<file path="src/rtl/cdctl_spi_slave.sv">
// SPI mode-0 slave front end for the cdbus controller CSR bus (5-bit address, 8-bit data).
// Optional address auto-increment is compiled in with `define CD_SPI_ADDR_INC_EN.
module cdctl_spi_slave #(
    parameter int unsigned SYNC_STAGES = 2
) (
    input  logic       clk,
    input  logic       reset_n,
    output logic       chip_select,
    output logic [4:0] csr_address,
    output logic       csr_read,
    input  logic [7:0] csr_readdata,
    output logic       csr_write,
    output logic [7:0] csr_writedata,
    input  logic       sck,
    input  logic       nss,
    input  logic       mosi,
    output logic       miso
);

    typedef enum logic [1:0] {
        IDLE,
        CMD,
        DATA_WR,
        DATA_RD
    } state_t;

    state_t state, state_nxt;

    logic [SYNC_STAGES-1:0] sck_sync;
    logic [SYNC_STAGES-1:0] nss_sync;
    logic [SYNC_STAGES-1:0] mosi_sync;
    logic                   sck_s, nss_s, mosi_s, sck_prev;
    logic                   sck_rise, sck_fall;

    logic [2:0] bit_cnt;
    logic [6:0] rx_shift;
    logic [7:0] rx_byte;
    logic [7:0] tx_shift;
    logic       read_pending;
    logic       armed;
    logic       byte_done;

    logic       read_nxt, write_nxt;
    logic [4:0] addr_nxt;
    logic [7:0] wdata_nxt;
`ifdef CD_SPI_ADDR_INC_EN
    logic       addr_inc, addr_inc_nxt;
`endif

    // Synchronizers are left unreset so the live nss level is already known
    // when reset releases; resetting them could falsely arm mid-frame.
    always_ff @(posedge clk) begin
        sck_sync  <= {sck_sync[SYNC_STAGES-2:0], sck};
        nss_sync  <= {nss_sync[SYNC_STAGES-2:0], nss};
        mosi_sync <= {mosi_sync[SYNC_STAGES-2:0], mosi};
        sck_prev  <= sck_s;
    end

    assign sck_s    = sck_sync[SYNC_STAGES-1];
    assign nss_s    = nss_sync[SYNC_STAGES-1];
    assign mosi_s   = mosi_sync[SYNC_STAGES-1];
    assign sck_rise = sck_s & ~sck_prev;
    assign sck_fall = ~sck_s & sck_prev;

    // rx_shift holds only the first seven bits; the eighth is taken live from
    // mosi_s so the byte can be acted on in the cycle it completes.
    assign rx_byte   = {rx_shift, mosi_s};
    assign byte_done = sck_rise && (bit_cnt == 3'd7) && (state != IDLE) && !nss_s;
    assign miso      = tx_shift[7];

    always_ff @(posedge clk) begin
        if (!reset_n) begin
            state <= IDLE;
        end else begin
            state <= state_nxt;
        end
    end

    always_comb begin
        state_nxt = state;
        if (nss_s) begin
            state_nxt = IDLE;
        end else begin
            unique case (state)
                IDLE:    if (armed) state_nxt = CMD;
                CMD:     if (byte_done) state_nxt = rx_byte[7] ? DATA_WR : DATA_RD;
                DATA_WR: state_nxt = DATA_WR;
                DATA_RD: state_nxt = DATA_RD;
                default: state_nxt = IDLE;
            endcase
        end
    end

    always_comb begin
        read_nxt  = 1'b0;
        write_nxt = 1'b0;
        addr_nxt  = csr_address;
        wdata_nxt = csr_writedata;
`ifdef CD_SPI_ADDR_INC_EN
        addr_inc_nxt = addr_inc;
        if (addr_inc && (csr_write || read_pending)) begin
            addr_nxt = csr_address + 5'd1;
        end
`endif
        if (byte_done) begin
            unique case (state)
                CMD: begin
                    addr_nxt = rx_byte[4:0];
                    read_nxt = ~rx_byte[7];
`ifdef CD_SPI_ADDR_INC_EN
                    addr_inc_nxt = rx_byte[6];
`endif
                end
                DATA_WR: begin
                    write_nxt = 1'b1;
                    wdata_nxt = rx_byte;
                end
                DATA_RD: read_nxt = 1'b1;
                default: ;
            endcase
        end
    end

    always_ff @(posedge clk) begin
        if (!reset_n) begin
            csr_read      <= 1'b0;
            csr_write     <= 1'b0;
            csr_address   <= '0;
            csr_writedata <= '0;
`ifdef CD_SPI_ADDR_INC_EN
            addr_inc      <= 1'b0;
`endif
        end else begin
            csr_read      <= read_nxt;
            csr_write     <= write_nxt;
            csr_address   <= addr_nxt;
            csr_writedata <= wdata_nxt;
`ifdef CD_SPI_ADDR_INC_EN
            addr_inc      <= addr_inc_nxt;
`endif
        end
    end

    always_ff @(posedge clk) begin
        if (!reset_n) begin
            chip_select  <= 1'b0;
            armed        <= 1'b0;
            bit_cnt      <= '0;
            rx_shift     <= '0;
            tx_shift     <= '0;
            read_pending <= 1'b0;
        end else begin
            chip_select  <= ~nss_s;
            armed        <= armed | nss_s;
            read_pending <= csr_read;

            if (nss_s || state == IDLE) begin
                bit_cnt <= '0;
            end else if (sck_rise) begin
                bit_cnt  <= bit_cnt + 3'd1;
                rx_shift <= {rx_shift[5:0], mosi_s};
            end

            // No shift on the fall with bit_cnt==0: that fall follows a byte
            // boundary and tx_shift may just have been reloaded.
            if (nss_s) begin
                tx_shift <= '0;
            end else if (read_pending) begin
                tx_shift <= csr_readdata;
            end else if (sck_fall && bit_cnt != 3'd0 && state != IDLE) begin
                tx_shift <= {tx_shift[6:0], 1'b0};
            end
        end
    end

endmodule

</file>
<file path="config.mk">
export PLATFORM = asap7
export DESIGN_NAME = cdctl_spi_slave
export DESIGN_NICKNAME = d
export VERILOG_FILES = /design/src/rtl/cdctl_spi_slave.sv
export SDC_FILE = /design/constraint.sdc
export NUM_CORES = 1
export LEC_CHECK = 0
export ABC_AREA = 1
export BUFFER_PORTS_ARGS = -buffer_cell BUFx2_ASAP7_75t_R
export CORE_MARGIN = 2
export CORE_UTILIZATION = 30
export CORNER = WC
export CTS_CLUSTER_SIZE = 12
export DETAILED_ROUTE_END_ITERATION = 8
export GPL_TIMING_DRIVEN = 1
export SYNTH_ARGS = -nofsm -noshare
export SYNTH_HDL_FRONTEND = slang
export SYNTH_SLANG_ARGS = --single-unit
export TNS_END_PERCENT = 10
</file>
<file path="constraint.sdc">
# times in ps, capacitances in fF
create_clock -name clk -period 1055 [get_ports clk]
set_clock_uncertainty 20 [all_clocks]
set_input_delay 105.5 -clock clk [delete_from_list [all_inputs] [get_ports clk]]
set_output_delay 105.5 -clock clk [all_outputs]
set_load 1 [all_outputs]
</file>
<file path="asap7_excerpts/config.mk">
# Excerpt of asap7/config.mk
# The design's config.mk overrides what is set with ?=.
export DONT_USE_CELLS          = *x1p*_ASAP7* *xp*_ASAP7*
export DONT_USE_CELLS          += SDF* ICG*
export MIN_ROUTING_LAYER       ?= M2
export MIN_CLK_ROUTING_LAYER   ?= M4
export MAX_ROUTING_LAYER       ?= M7
</file>
<file path="asap7_excerpts/tech.lef">
# Excerpt of asap7/lef/asap7_tech_1x_201209.lef
LAYER M2
  TYPE ROUTING ;
  DIRECTION HORIZONTAL ;
  WIDTH 0.018 ;
  PITCH 0.045 0.036 ;
END M2
LAYER M3
  TYPE ROUTING ;
  DIRECTION VERTICAL ;
  PITCH 0.036 ;
  WIDTH 0.018 ;
END M3
LAYER M4
  TYPE ROUTING ;
  DIRECTION HORIZONTAL ;
  PITCH 0.048 ;
  WIDTH 0.024 ;
END M4
LAYER M5
  TYPE ROUTING ;
  DIRECTION VERTICAL ;
  PITCH 0.048 ;
  WIDTH 0.024 ;
END M5
LAYER M6
  TYPE ROUTING ;
  DIRECTION HORIZONTAL ;
  PITCH 0.064 ;
  WIDTH 0.032 ;
END M6
LAYER M7
  TYPE ROUTING ;
  DIRECTION VERTICAL ;
  PITCH 0.064 ;
  WIDTH 0.032 ;
  TYPE ROUTING ;
  DIRECTION VERTICAL ;
END M7
# Excerpt of asap7/lef/asap7sc7p5t_28_R_1x_220121a.lef
SITE asap7sc7p5t
  CLASS CORE ;
  SIZE 0.054 BY 0.270 ;
END asap7sc7p5t
</file>
<file path="asap7_excerpts/setRC.tcl">
# Excerpt of asap7/setRC.tcl
# Resistance in kohm and capacitance in fF, per um of wire. Final timing uses extracted values instead.
set_layer_rc -layer M2 -resistance 4.62311E-02 -capacitance 1.84542E-01
set_layer_rc -layer M3 -resistance 3.63251E-02 -capacitance 1.53955E-01
set_layer_rc -layer M4 -resistance 2.03083E-02 -capacitance 1.89434E-01
set_layer_rc -layer M5 -resistance 1.93005E-02 -capacitance 1.71593E-01
set_layer_rc -layer M6 -resistance 1.18619E-02 -capacitance 1.76146E-01
set_layer_rc -layer M7 -resistance 1.25311E-02 -capacitance 1.47030E-01
set_wire_rc -signal -resistance 3.23151E-02 -capacitance 1.73323E-01
set_wire_rc -clock -resistance 5.13971E-02 -capacitance 1.44549E-01
</file>
<file path="asap7_excerpts/cells.lib">
/* An excerpt, not the whole library; the values are those that the flow read. Cells: for some kinds
   of gate, the type with the most total area after synthesis of the first run. Some cells of the
   worst setup path after layout of the first run are included. Some of that path's arcs have their
   delay table, with only the index points near the path's slews and loads. All files have the units
   and conditions of the first. Other cells, attributes and tables are omitted. */
/* asap7/lib/NLDM/asap7sc7p5t_AO_RVT_SS_nldm_211120.lib.gz */
library (asap7sc7p5t_AO_RVT_SS_nldm_211120) {
  delay_model : table_lookup;
  capacitive_load_unit (1,ff);
  leakage_power_unit : "1pW";
  time_unit : "1ps";
  voltage_unit : "1V";
  input_threshold_pct_fall : 50;
  input_threshold_pct_rise : 50;
  nom_temperature : 100;
  nom_voltage : 0.63;
  output_threshold_pct_fall : 50;
  output_threshold_pct_rise : 50;
  slew_lower_threshold_pct_fall : 10;
  slew_lower_threshold_pct_rise : 10;
  slew_upper_threshold_pct_fall : 90;
  slew_upper_threshold_pct_rise : 90;
  operating_conditions (PVT_0P63V_100C) {
    process : 1;
    temperature : 100;
    voltage : 0.63;
  }
  lu_table_template (delay_template_7x7_x1) {
    variable_1 : input_net_transition;
    variable_2 : total_output_net_capacitance;
  }
  cell (AOI21x1_ASAP7_75t_R) {
    area : 0.11664;
    leakage_power () {
      value : 1808.77;
    }
    pin (Y) {
      direction : output;
      function : "(!A1 * !B) + (!A2 * !B)";
      timing () {
        related_pin : "A1";
        timing_sense : negative_unate;
        timing_type : combinational;
        cell_rise (delay_template_7x7_x1) {
          index_1 ("20, 40, 80");
          index_2 ("0.36, 0.72, 1.44");
          values ( \
            "15.4834, 18.0804, 22.9073", \
            "18.338, 21.5428, 27.2015", \
            "22.2582, 26.2221, 33.3225" \
          );
        }
      }
    }
    pin (A1) {
      direction : input;
      capacitance : 1.02945;
    }
    pin (A2) {
      direction : input;
      capacitance : 0.885352;
    }
    pin (B) {
      direction : input;
      capacitance : 1.06635;
    }
  }
}
/* asap7/lib/NLDM/asap7sc7p5t_INVBUF_RVT_SS_nldm_220122.lib.gz */
library (asap7sc7p5t_INVBUF_RVT_SS_nldm_211120) {
  cell (INVx1_ASAP7_75t_R) {
    area : 0.04374;
    leakage_power () {
      value : 707.158;
    }
    pin (Y) {
      direction : output;
      function : "!A";
    }
    pin (A) {
      direction : input;
      capacitance : 0.578766;
    }
  }
}
/* asap7/lib/NLDM/asap7sc7p5t_OA_RVT_SS_nldm_211120.lib.gz */
library (asap7sc7p5t_OA_RVT_SS_nldm_211120) {
  lu_table_template (delay_template_7x7_x1) {
    variable_1 : input_net_transition;
    variable_2 : total_output_net_capacitance;
  }
  cell (OAI21x1_ASAP7_75t_R) {
    area : 0.11664;
    leakage_power () {
      value : 1909.21;
    }
    pin (Y) {
      direction : output;
      function : "(!A1 * !A2) + (!B)";
      timing () {
        related_pin : "A2";
        timing_sense : negative_unate;
        timing_type : combinational;
        cell_fall (delay_template_7x7_x1) {
          index_1 ("160, 320");
          index_2 ("0.72, 1.44, 2.88");
          values ( \
            "32.2809, 39.1273, 50.472", \
            "42.4295, 51.7722, 67.3985" \
          );
        }
      }
    }
    pin (A1) {
      direction : input;
      capacitance : 1.02824;
    }
    pin (A2) {
      direction : input;
      capacitance : 0.874367;
    }
    pin (B) {
      direction : input;
      capacitance : 1.16756;
    }
  }
}
/* asap7/lib/NLDM/asap7sc7p5t_SEQ_RVT_SS_nldm_220123.lib */
library (asap7sc7p5t_SEQ_RVT_SS_nldm_220123) {
  cell (DFFHQNx1_ASAP7_75t_R) {
    area : 0.2916;
    leakage_power () {
      value : 3148.24;
    }
    pin (QN) {
      direction : output;
      function : "IQN";
    }
    pin (CLK) {
      direction : input;
      capacitance : 0.446638;
    }
    pin (D) {
      direction : input;
      capacitance : 0.524726;
    }
    ff (IQN,IQNN) {
      clocked_on : "CLK";
      next_state : "!D";
    }
  }
}
/* asap7/lib/NLDM/asap7sc7p5t_SIMPLE_RVT_SS_nldm_211120.lib.gz */
library (asap7sc7p5t_SIMPLE_RVT_SS_nldm_211120) {
  lu_table_template (delay_template_7x7_x1) {
    variable_1 : input_net_transition;
    variable_2 : total_output_net_capacitance;
  }
  cell (NAND3x1_ASAP7_75t_R) {
    area : 0.16038;
    leakage_power () {
      value : 1108.92;
    }
    pin (Y) {
      direction : output;
      function : "(!A) + (!B) + (!C)";
      timing () {
        related_pin : "C";
        timing_sense : negative_unate;
        timing_type : combinational;
        cell_rise (delay_template_7x7_x1) {
          index_1 ("40, 80");
          index_2 ("11.52, 23.04, 46.08");
          values ( \
            "103.368, 177.393, 324.697", \
            "118.848, 191.951, 339.475" \
          );
        }
      }
    }
    pin (A) {
      direction : input;
      capacitance : 1.2053;
    }
    pin (B) {
      direction : input;
      capacitance : 1.17111;
    }
    pin (C) {
      direction : input;
      capacitance : 1.11928;
    }
  }
  cell (NOR2x1_ASAP7_75t_R) {
    area : 0.08748;
    pin (Y) {
      direction : output;
      function : "(!A * !B)";
      timing () {
        related_pin : "A";
        timing_sense : negative_unate;
        timing_type : combinational;
        cell_fall (delay_template_7x7_x1) {
          index_1 ("20, 40, 80");
          index_2 ("2.88, 5.76");
          values ( \
            "28.2535, 42.3532", \
            "35.9602, 49.8647", \
            "49.1963, 65.5221" \
          );
        }
      }
    }
    pin (A) {
      direction : input;
      capacitance : 0.940205;
    }
    pin (B) {
      direction : input;
      capacitance : 0.955654;
    }
  }
}
</file>
# Cells and area after synthesis of the first run, for the excerpt's cell types
# synth_cell_usage
cell_type,n,area_um2
DFFHQNx1,45,13.122
AOI21x1,27,3.149
NAND3x1,15,2.406
INVx1,44,1.925
OAI21x1,16,1.866
NOR2x1,17,1.487
types not in the excerpt (20),64,6.955
total,228,30.910

# Slew, load and delay along the final worst setup path of the first run
# With extracted wires. A load is pins plus wire; the timer also models wire resistance, so a delay can differ from the table's value at that load.
# layout_path_start
path_kind,register to register
launch_clk_at_ps,81.1
# layout_path_arcs
cell_type,arc,edge_in_out,input_wire_delay_ps,input_transition_ps,output_load_fF,cell_delay_ps,t_out_ps
DFFHQNx1,CLK -> QN,rise -> rise,0.0,59.3,3.40,110.0,191.1
NOR2x1,A -> Y,rise -> fall,0.3,67.0,5.57,59.2,250.6
NAND3x1,C -> Y,fall -> rise,0.4,72.4,14.73,135.3,386.3
OAI21x1,A2 -> Y,rise -> fall,3.1,239.1,1.16,42.2,431.7
AOI21x1,A1 -> Y,fall -> rise,0.1,51.7,0.76,23.2,455.0
# layout_capture
t_arrival_ps,455.0
t_required_ps,1092.5
slack_ps,637.5

==> results of run 1 <==
==> cells in the mapped netlist, types with 3 or more instances <==
cell type  count  area [um2]
AND2x2         4       0.350
AO21x1         7       0.612
AOI211x1       6        1.05
AOI21x1       27        3.15
BUFx2          3       0.219
DFFHQNx1      45        13.1
INVx1         44        1.92
NAND2x1       22        1.92
NAND3x1       15        2.41
NOR2x1        17        1.49
OAI21x1       16        1.87
==> sequential cells by signal (all words and copies together), names as in the netlist <==
register	count
csr_read	1
chip_select	1
csr_address	5
nss_sync	2
armed	1
read_pending	1
csr_write	1
bit_cnt	3
sck_sync	2
csr_writedata	8
tx_shift	8
state	2
rx_shift	7
mosi_sync	2
sck_prev	1
==> through the flow <==
stage          power (mW)  worst slack (ps)  util, %  hold WS (ps)
4_1_cts            0.0642               636     34.9          16.5
6_report           0.0631               637     34.9          21.6
2_1_floorplan      0.0455               685        -          42.6
5_1_grt            0.0653               618     34.9          13.0
3_5_place_dp       0.0464               648     34.0          43.3
3_3_place_gp       0.0464               652     34.0          42.8
==> metal layers <==
metal | vias up | routed length [um] | track usage (%) | share of wire (%)
M7 | - | 0 | 0 | 0
M6 | 0 | 0 | 0 | 0
M5 | 0 | 10 | 0.735 | 2.0
M4 | 11 | 44 | 1.66 | 8.9
M3 | 52 | 208 | 5.57 | 42
M2 | 926 | 231 | 7.64 | 47
M1 | 776 | - | - | -
==> cell families after synthesis <==
logic type / after synthesis / synth area share, %
AOI/OAI and AO/OA: 58 / 22.3
and+or+nand+nor: 69 / 25.1
DFF: 45 / 42.5
buffers and inverters: 56 / 10.1
==> worst max-delay path, cell delays in order (launching register included) <==
cell and delay [ps]:
DFFHQNx1 110, NOR2x1 59, NAND3x1 135, OAI21x1 42, AOI21x1 23
==> where the power goes <==
group          internal, mW  leakage [nW]  total, mW  switching, mW
clock network       0.00619          8.60     0.0183         0.0121
logic               0.00137           273    0.00434        0.00269
registers            0.0399           118     0.0405       0.000531
total                0.0474           400     0.0631         0.0153
==> area by class of cell <==
class                      instances  share of cell area, %
sequential                        45                   37.3
multi-input combinational        127                   41.6
timing repair buffer              32                   6.63
inverter                          49                   6.51
clock inverter                     1                  0.207
clock buffer                       7                   1.57
tap                               74                   6.13
==> how the worst max path moves through the flow <==
stage                start             end  slack (ps)  cells past startpoint
3_5_place_dp   sck_sync[1]        state[0]         648                      4
4_1_cts        sck_sync[1]  csr_address[0]         636                      4
6_report       sck_sync[1]  csr_address[0]         637                      4
5_1_grt           state[0]  csr_address[0]         618                      4
3_3_place_gp      state[0]        state[0]         652                      4
2_1_floorplan     state[0]       csr_write         685                      5
==> timing repair <==
action / CTS / global route
hold endpoints to repair: 3 / 0
hold buffers: 3 / 0
setup buffers: 0 / 0
==> run_results.csv, run 1 <==
group,metric,value,unit
clock_tree,cts_buffers,5,
clock_tree,cts_resized,0,
grt,grt_pass1_wl,819,um
layout,regArea,13.1,um2
route,drtIter0Drc,43,
synth,avgSynthCellArea,0.136,um2
timing,tightest_slew,239,ps
critical_path,setup.worst_path.class,"register to register",
min_path,hold_class,"input pin to register",
timing,setup_viol_count_final,0,
layout,diodes,0,
layout,layout.filler_cells,500,
floorplan,coreArea,101,um2
clock_tree,clk_path_buf_depth,2,
critical_path,cp-end-kind,"register",
min_path,whs_path_depth,2,
synth,postSynthCellCount,228,
critical_path,required,1093,ps
clock_tree,clkTransAtPathRegs,61,ps
layout,fin_nets,273,
synth,syn-num-nets,241,
synth,synth_cell_types,26,
route,final_antenna_net_count,0,
layout,multiInputGateArea,14.7,um2
floorplan,die_h,14.2,um
power,ir_worst_vdd,457,uV
min_path,holdPathEnd,"mosi_sync[0]",
layout,final_cell_mix,"45 x DFFHQNx1, 43 x INVx1, 38 x BUFx2",
placed_design,place_congestion,0.539,
power,cellPowerDensity,1790,nW/um2
route,drc,0,
run,cap_viol_max_count,0,
layout,fin_area,35.2,um2
placed_design,portBuffers,29,
layout,fin_cells,335,
critical_path,rr_endpoint,"csr_address[0]",
timing,relSlewSlack,25.3,%
synth,yosys_warnings,1,
grt,grt_remaining_overflow,0,
critical_path,cp-start-kind,"register",
critical_path,crit_arrival,455,ps
floorplan,io_pins,30,
synth,ys_seq_elements,45,
min_path,hp-start,"mosi",
placed_design,dpl_cell_area,34.3,um2
synth,async_reset_ff_share,0,%
floorplan,fp.dieW,14.2,um
floorplan,start_util,30.6,%
critical_path,path_max_fanout,14,
synth,ys_seq_area_share,42.5,%
placed_design,hpwl,383,um
floorplan,fp-row-count,37,
run_status,status,"completed",
synth,synthFlopType,"DFFHQNx1",
critical_path,rrSetupSlack,637,ps
floorplan,die_area,200,um2
route,routed_wl,494,um
clock_tree,h-tree-depth,2,
critical_path,r2r_start,"sck_sync[1]",
timing,setup-tns-final,0,ps
clock_tree,cts.sinks,45,
route,wl_per_cell,1.47,um
route,vias_per_cell,5.27,
timing,period_needed,418,ps
route,dr.pass1.iters,2,
timing,hold_viol_final,0,
placed_design,placed_cells,324,
layout,drive_gt1_share,22.6,%
route,vias,1765,
power,leakagePower,400,nW
grt,grtUsageTotal,3.17,%
clock_tree,cts_tree,"built",
critical_path,reg2reg_depth,4,
clock_tree,clock_latency,82,ps
layout,mostFrequentLayoutCell,"DFFHQNx1",
timing,fmax,2400,MHz
grt,grt_pass1_vias,1721,
timing,post-route-period-util,39.6,%
timing,final_max_slew_viol_count,0,
grt,grt_max_degree,23,
layout,syn_to_final_growth,13.8,%
timing,rsz0062_at_grt,"false",
clock_tree,ctsRootBufferMaster,"BUFx2",
synth,synthesis.area,30.9,um2
(Power assumes the default switching activity.)
==> run 2: changes to the inputs <==
- ABC_AREA: 1 -> 0
- clock period: 1055 -> 400 ps (I/O delays scaled with it)
==> run_results.csv, run 2 <==
group,metric,value,unit
timing,relSlewSlack,68.6,%
timing,setup-tns-final,0,ps
synth,yosys_warnings,1,
timing,final_max_slew_viol_count,0,
grt,grt_max_degree,21,
route,dr.pass1.iters,4,
power,seqPwrFrac,60.8,%
critical_path,required,441,ps
route,final_antenna_net_count,0,
synth,synth_top_area_cell,"DFFHQNx1",
floorplan,die_area,189,um2
floorplan,start_util,31.3,%
timing,fmax,2610,MHz
synth,async_reset_ff_share,0,%
grt,grt_pass1_vias,1702,
timing,rsz0062_at_grt,"false",
layout,reg_top3,"csr_writedata x8, tx_shift x8, rx_shift x7",
floorplan,io_pins,30,
layout,drive_gt1_share,41.7,%
route,wl_m2,215,um
layout,layout.filler_cells,440,
timing,setup_ws,16.6,ps
power,clock_power_share,33.1,%
clock_tree,clk_path_buf_depth,2,
critical_path,path_max_fanout,19,
synth,yosysMostFrequentCell,"DFFHQNx1",
route,wl_per_cell,1.47,um
route,vias_per_cell,5.72,
critical_path,crit_arrival,424,ps
power,totalPowerFinal,174,uW
floorplan,fp-row-count,35,
route,drc,0,
floorplan,coreArea,91.3,um2
synth,synthesis.area,28.6,um2
synth,synth_cell_types,27,
clock_tree,clkTransAtPathRegs,68,ps
placed_design,post-place-ws,12.7,ps
timing,hold_viol_final,0,
placed_design,hpwl,356,um
synth,synthFlopType,"DFFHQNx1",
power,ir_worst_vdd,1210,uV
grt,grtUsageTotal,3.18,%
grt,grt_remaining_overflow,0,
synth,postSynthCellCount,219,
placed_design,place_congestion,0.513,
route,drtIter0Drc,29,
placed_design,portBuffers,29,
clock_tree,cts.sinks,45,
run_status,status,"completed",
critical_path,cp-start-kind,"register",
power,internal_power,134,uW
route,highest_layer,"M5",
layout,fin_nets,271,
timing,period_needed,383,ps
layout,final_cell_mix,"66 x BUFx2, 45 x DFFHQNx1, 41 x INVx1",
critical_path,setup.worst_path.class,"register to register",
power,p_sw,39.7,uW
synth,ys_seq_area_share,45.9,%
layout,mostFrequentLayoutCell,"BUFx2",
grt,grt_pass1_wl,796,um
power,p_sw_share,22.8,%
synth,avgSynthCellArea,0.130,um2
floorplan,die_h,13.8,um
run,cap_viol_max_count,0,
synth,synth_common_cells,"45 x DFFHQNx1, 41 x INVx1, 20 x OA211x2",
clock_tree,clock_latency,84,ps
clock_tree,ctsRootBufferMaster,"BUFx2",
min_path,hold_class,"input pin to register",
route,vias,1882,
timing,tightest_slew,100,ps
floorplan,fp.dieW,13.8,um
route,m4_wirelength,37,um
timing,post-route-period-util,95.9,%
power,leakagePower,417,nW
clock_tree,cts_tree,"built",
synth,syn-num-nets,232,
power,cellPowerDensity,5270,nW/um2
clock_tree,cts_buffers,5,
synth,synth_top_area_share,45.9,%
clock_tree,h-tree-depth,2,
power,comb_power_share,6.1,%
route,routed_wl,484,um
synth,ys_seq_elements,45,
critical_path,cp-end-kind,"register",
layout,diodes,0,
route,dr_wl_m3,213,um
layout,syn_to_final_growth,15.4,%
synth,synthTopCellsByArea,"DFFHQNx1 46%, OA211x2 8.2%, INVx1 6.3%",
timing,setup_viol_count_final,0,
## run 2: cell count changes in the layout (fill, tap and decap cells not counted), sizes merged, moves of 5 or more
| cell | change |
|---|---|
| AND3 | +6 |
| INV | -7 |
| AO21 | -7 |
| NAND2 | -11 |
| NOR2 | -17 |
| AOI21 | -25 |
| AOI211 | -5 |
| OAI21 | -15 |
| OR3 | +11 |
| OR4 | +12 |
| OA211 | +20 |
| NAND3 | -14 |
| AND4 | +13 |
| BUF | +31 |
## run 2: final cells by class
| class | instances | area, um2 | share of cell area, % |
|---|---|---|---|
| Sequential cell | 45 | 13.1 | 39.8 |
| Timing Repair Buffer | 63 | 4.65 | 14.1 |
| Clock buffer | 7 | 0.685 | 2.08 |
| Tap cell | 70 | 2.04 | 6.19 |
| Inverter | 42 | 1.85 | 5.62 |
| Clock inverter | 1 | 0.102 | 0.310 |
| Multi-Input combinational cell | 101 | 10.5 | 31.9 |
## run 2: cell families (layout without fill, tap and decap cells)
logic type	after synthesis	count (layout)	share of synthesized area, %
flops	45	45	45.9
compound gates	30	30	12.5
buf+inv	73	113	17.3
simple gates	70	70	23.7
xor+xnor	1	1	0.561
## run 2: worst paths after layout
| path | from | slack (ps) | to | cells past startpoint |
|---|---|---|---|---|
| setup / recovery | sck_prev | 17 | csr_writedata[7] | 5 |
| hold / removal | reset_n | 7 | state[0] | 4 |
| setup reg to reg | sck_prev | 17 | csr_writedata[7] | 5 |
| hold reg to reg | nss_sync[0] | 42 | nss_sync[1] | 1 |
## run 2: worst max-delay path, stage by stage, from the launching register on
cell,delay (ps)
DFFHQNx1,102
INVx2,17
OR4x1,57
BUFx5,52
NOR3x1,51
OA211x2,57
## run 2: metrics by stage
stage	instance area, um2	util, %	cells	hold WS, ps
3_3_place_gp	30.5	33.4	298	29.0
6_report	33.0	36.1	329	6.78
5_1_grt	33.0	36.1	329	0.156
4_1_cts	32.8	35.9	327	1.20
2_1_floorplan	28.6	-	219	3.98
3_5_place_dp	30.5	33.4	298	29.1
## run 2: routing by layer
layer,track usage [%],up-vias
M6,0,0
M1,-,792
M2,7.45,998
M7,0,-
M5,1.41,0
M3,5.39,74
M4,1.46,18
## run 2: power by group through the flow
stage / registers, mW / logic [mW] / clock network [mW]
2_1_floorplan: 0.110 / 0.00514 / 0
3_3_place_gp: 0.110 / 0.00769 / 0
3_5_place_dp: 0.110 / 0.00773 / 0
4_1_cts: 0.106 / 0.0104 / 0.0590
5_1_grt: 0.106 / 0.0112 / 0.0621
6_report: 0.106 / 0.0105 / 0.0575
## run 2: what timing repair did
item / 4_1_cts / 5_1_grt
hold endpoints to repair: 17 / 1
hold buffers: 21 / 1
setup buffers: 0 / 1
setup endpoints to repair: 0 / 8
resized for setup: 0 / 1
==> run 3: changes to the inputs <==
- CTS_BUF_LIST: unset -> BUFx8_ASAP7_75t_R
==> run_results.csv, run 3 (same netlist as run 2, synthesis figures left out) <==
group,metric,value,unit
run_status,status,"completed",
layout,diodes,0,
layout,fin_nets,257,
power,cellPowerDensity,5940,nW/um2
placed_design,post-place-ws,12.7,ps
floorplan,coreArea,91.3,um2
critical_path,setup.worst_path.class,"register to register",
layout,final_cell_mix,"47 x BUFx2, 45 x DFFHQNx1, 41 x INVx1",
layout,layout.filler_cells,433,
clock_tree,h-tree-depth,2,
grt,grtUsageTotal,3.13,%
layout,mostFrequentLayoutCell,"BUFx2",
power,ir_worst_vdd,2350,uV
critical_path,slowest_delay,100,ps
route,dr.pass1.iters,4,
min_path,hold_class,"input pin to register",
critical_path,cp-start-kind,"register",
route,drc,0,
critical_path,required,444,ps
run,cap_viol_max_count,0,
grt,grt_pass1_vias,1597,
timing,fmax,2580,MHz
floorplan,die_area,189,um2
route,routed_wl,474,um
critical_path,cp-end-kind,"register",
grt,grt_remaining_overflow,0,
layout,reg_top3,"csr_writedata x8, tx_shift x8, rx_shift x7",
timing,setup_ws,12.8,ps
critical_path,cp_cell_sequence,"AND2x4 > OR3x1 > OR4x2 > OA211x2",
timing,whs,5.11,ps
critical_path,crit_arrival,431,ps
power,leakagePower,412,nW
critical_path,critPathTopFamily,"simple AND/OR/NAND/NOR gates",
layout,syn_to_final_growth,13.2,%
floorplan,die_h,13.8,um
clock_tree,cts.sinks,45,
timing,rsz0062_at_grt,"false",
placed_design,dpl_cell_area,30.5,um2
clock_tree,cts_buffers,5,
clock_tree,clock_latency,69,ps
layout,drive_gt1_share,38.0,%
placed_design,hpwl,356,um
placed_design,portBuffers,29,
timing,hold_viol_final,0,
floorplan,io_pins,30,
timing,final_max_slew_viol_count,0,
power,totalPowerFinal,192,uW
timing,relSlewSlack,63.3,%
clock_tree,ctsRootBufferMaster,"BUFx8",
clock_tree,cts_setup_buffers,0,
timing,tightest_slew,118,ps
clock_tree,cts_tree,"built",
critical_path,path_max_fanout,11,
route,wl_per_cell,1.50,um
route,drtIter0Drc,28,
layout,fin_area,32.4,um2
floorplan,start_util,31.3,%
placed_design,place_congestion,0.513,
timing,period_needed,387,ps
route,final_antenna_net_count,0,
route,vias_per_cell,5.70,
critical_path,cp_num_buf_inv,0,
grt,grt_pass1_wl,774,um
timing,setup-tns-final,0,ps
timing,setup_viol_count_final,0,
route,vias,1796,
timing,post-route-period-util,96.8,%
grt,grt_max_degree,21,
critical_path,slowest_stage,"DFFHQNx1",
clock_tree,clkTransAtPathRegs,25,ps
clock_tree,clk_path_buf_depth,2,
floorplan,fp-row-count,35,
floorplan,fp.dieW,13.8,um
## run 3: worst register-to-register path: cells and delay by family (launching register included)
kind	cells	stage delay (ps)
flops	1	100
simple gates	3	208
compound gates	1	55
## run 3: metrics by stage
step	std cells	util (%)
2_1_floorplan	219	-
3_3_place_gp	298	33.4
3_5_place_dp	298	33.4
6_report	315	35.4
4_1_cts	315	35.4
5_1_grt	315	35.4
## run 3: cell type report
type,count,area (um2),share of cell area [%]
Clock buffer,6,1.05,3.24
Timing Repair Buffer,49,3.63,11.2
Tap cell,70,2.04,6.31
Clock inverter,2,0.160,0.496
Inverter,42,1.85,5.72
Multi-Input combinational cell,101,10.5,32.4
Sequential cell,45,13.1,40.6
## run 3: where the power goes
part           total, mW  leakage, nW  switching [mW]  internal (mW)
sequential         0.106          118        0.000691          0.106
combinational    0.00879          272         0.00427        0.00425
clock             0.0771         22.3          0.0354         0.0417
## run 3: layer usage
metal | vias up | GRT usage [%] | wire [um]
M5 | 0 | 1.45 | 18
M6 | 0 | 0 | 0
M4 | 16 | 1.44 | 39
M7 | - | 0 | 0
M1 | 764 | - | -
M2 | 932 | 7.41 | 209
M3 | 84 | 5.19 | 207
## run 3: path summary, 6_finish.rpt
path	cells past startpoint	slack, ps	endpoint	start
max	4	13	csr_writedata[2]	state[1]
min	3	5	mosi_sync[0]	mosi
max reg2reg	4	13	csr_writedata[2]	state[1]
min reg2reg	1	43	nss_sync[1]	nss_sync[0]
## run 3: timing repair
| item | in CTS | in global routing |
|---|---|---|
| hold endpoints to repair | 9 | 0 |
| gates resized for setup | 0 | 0 |
| hold buffers | 9 | 0 |
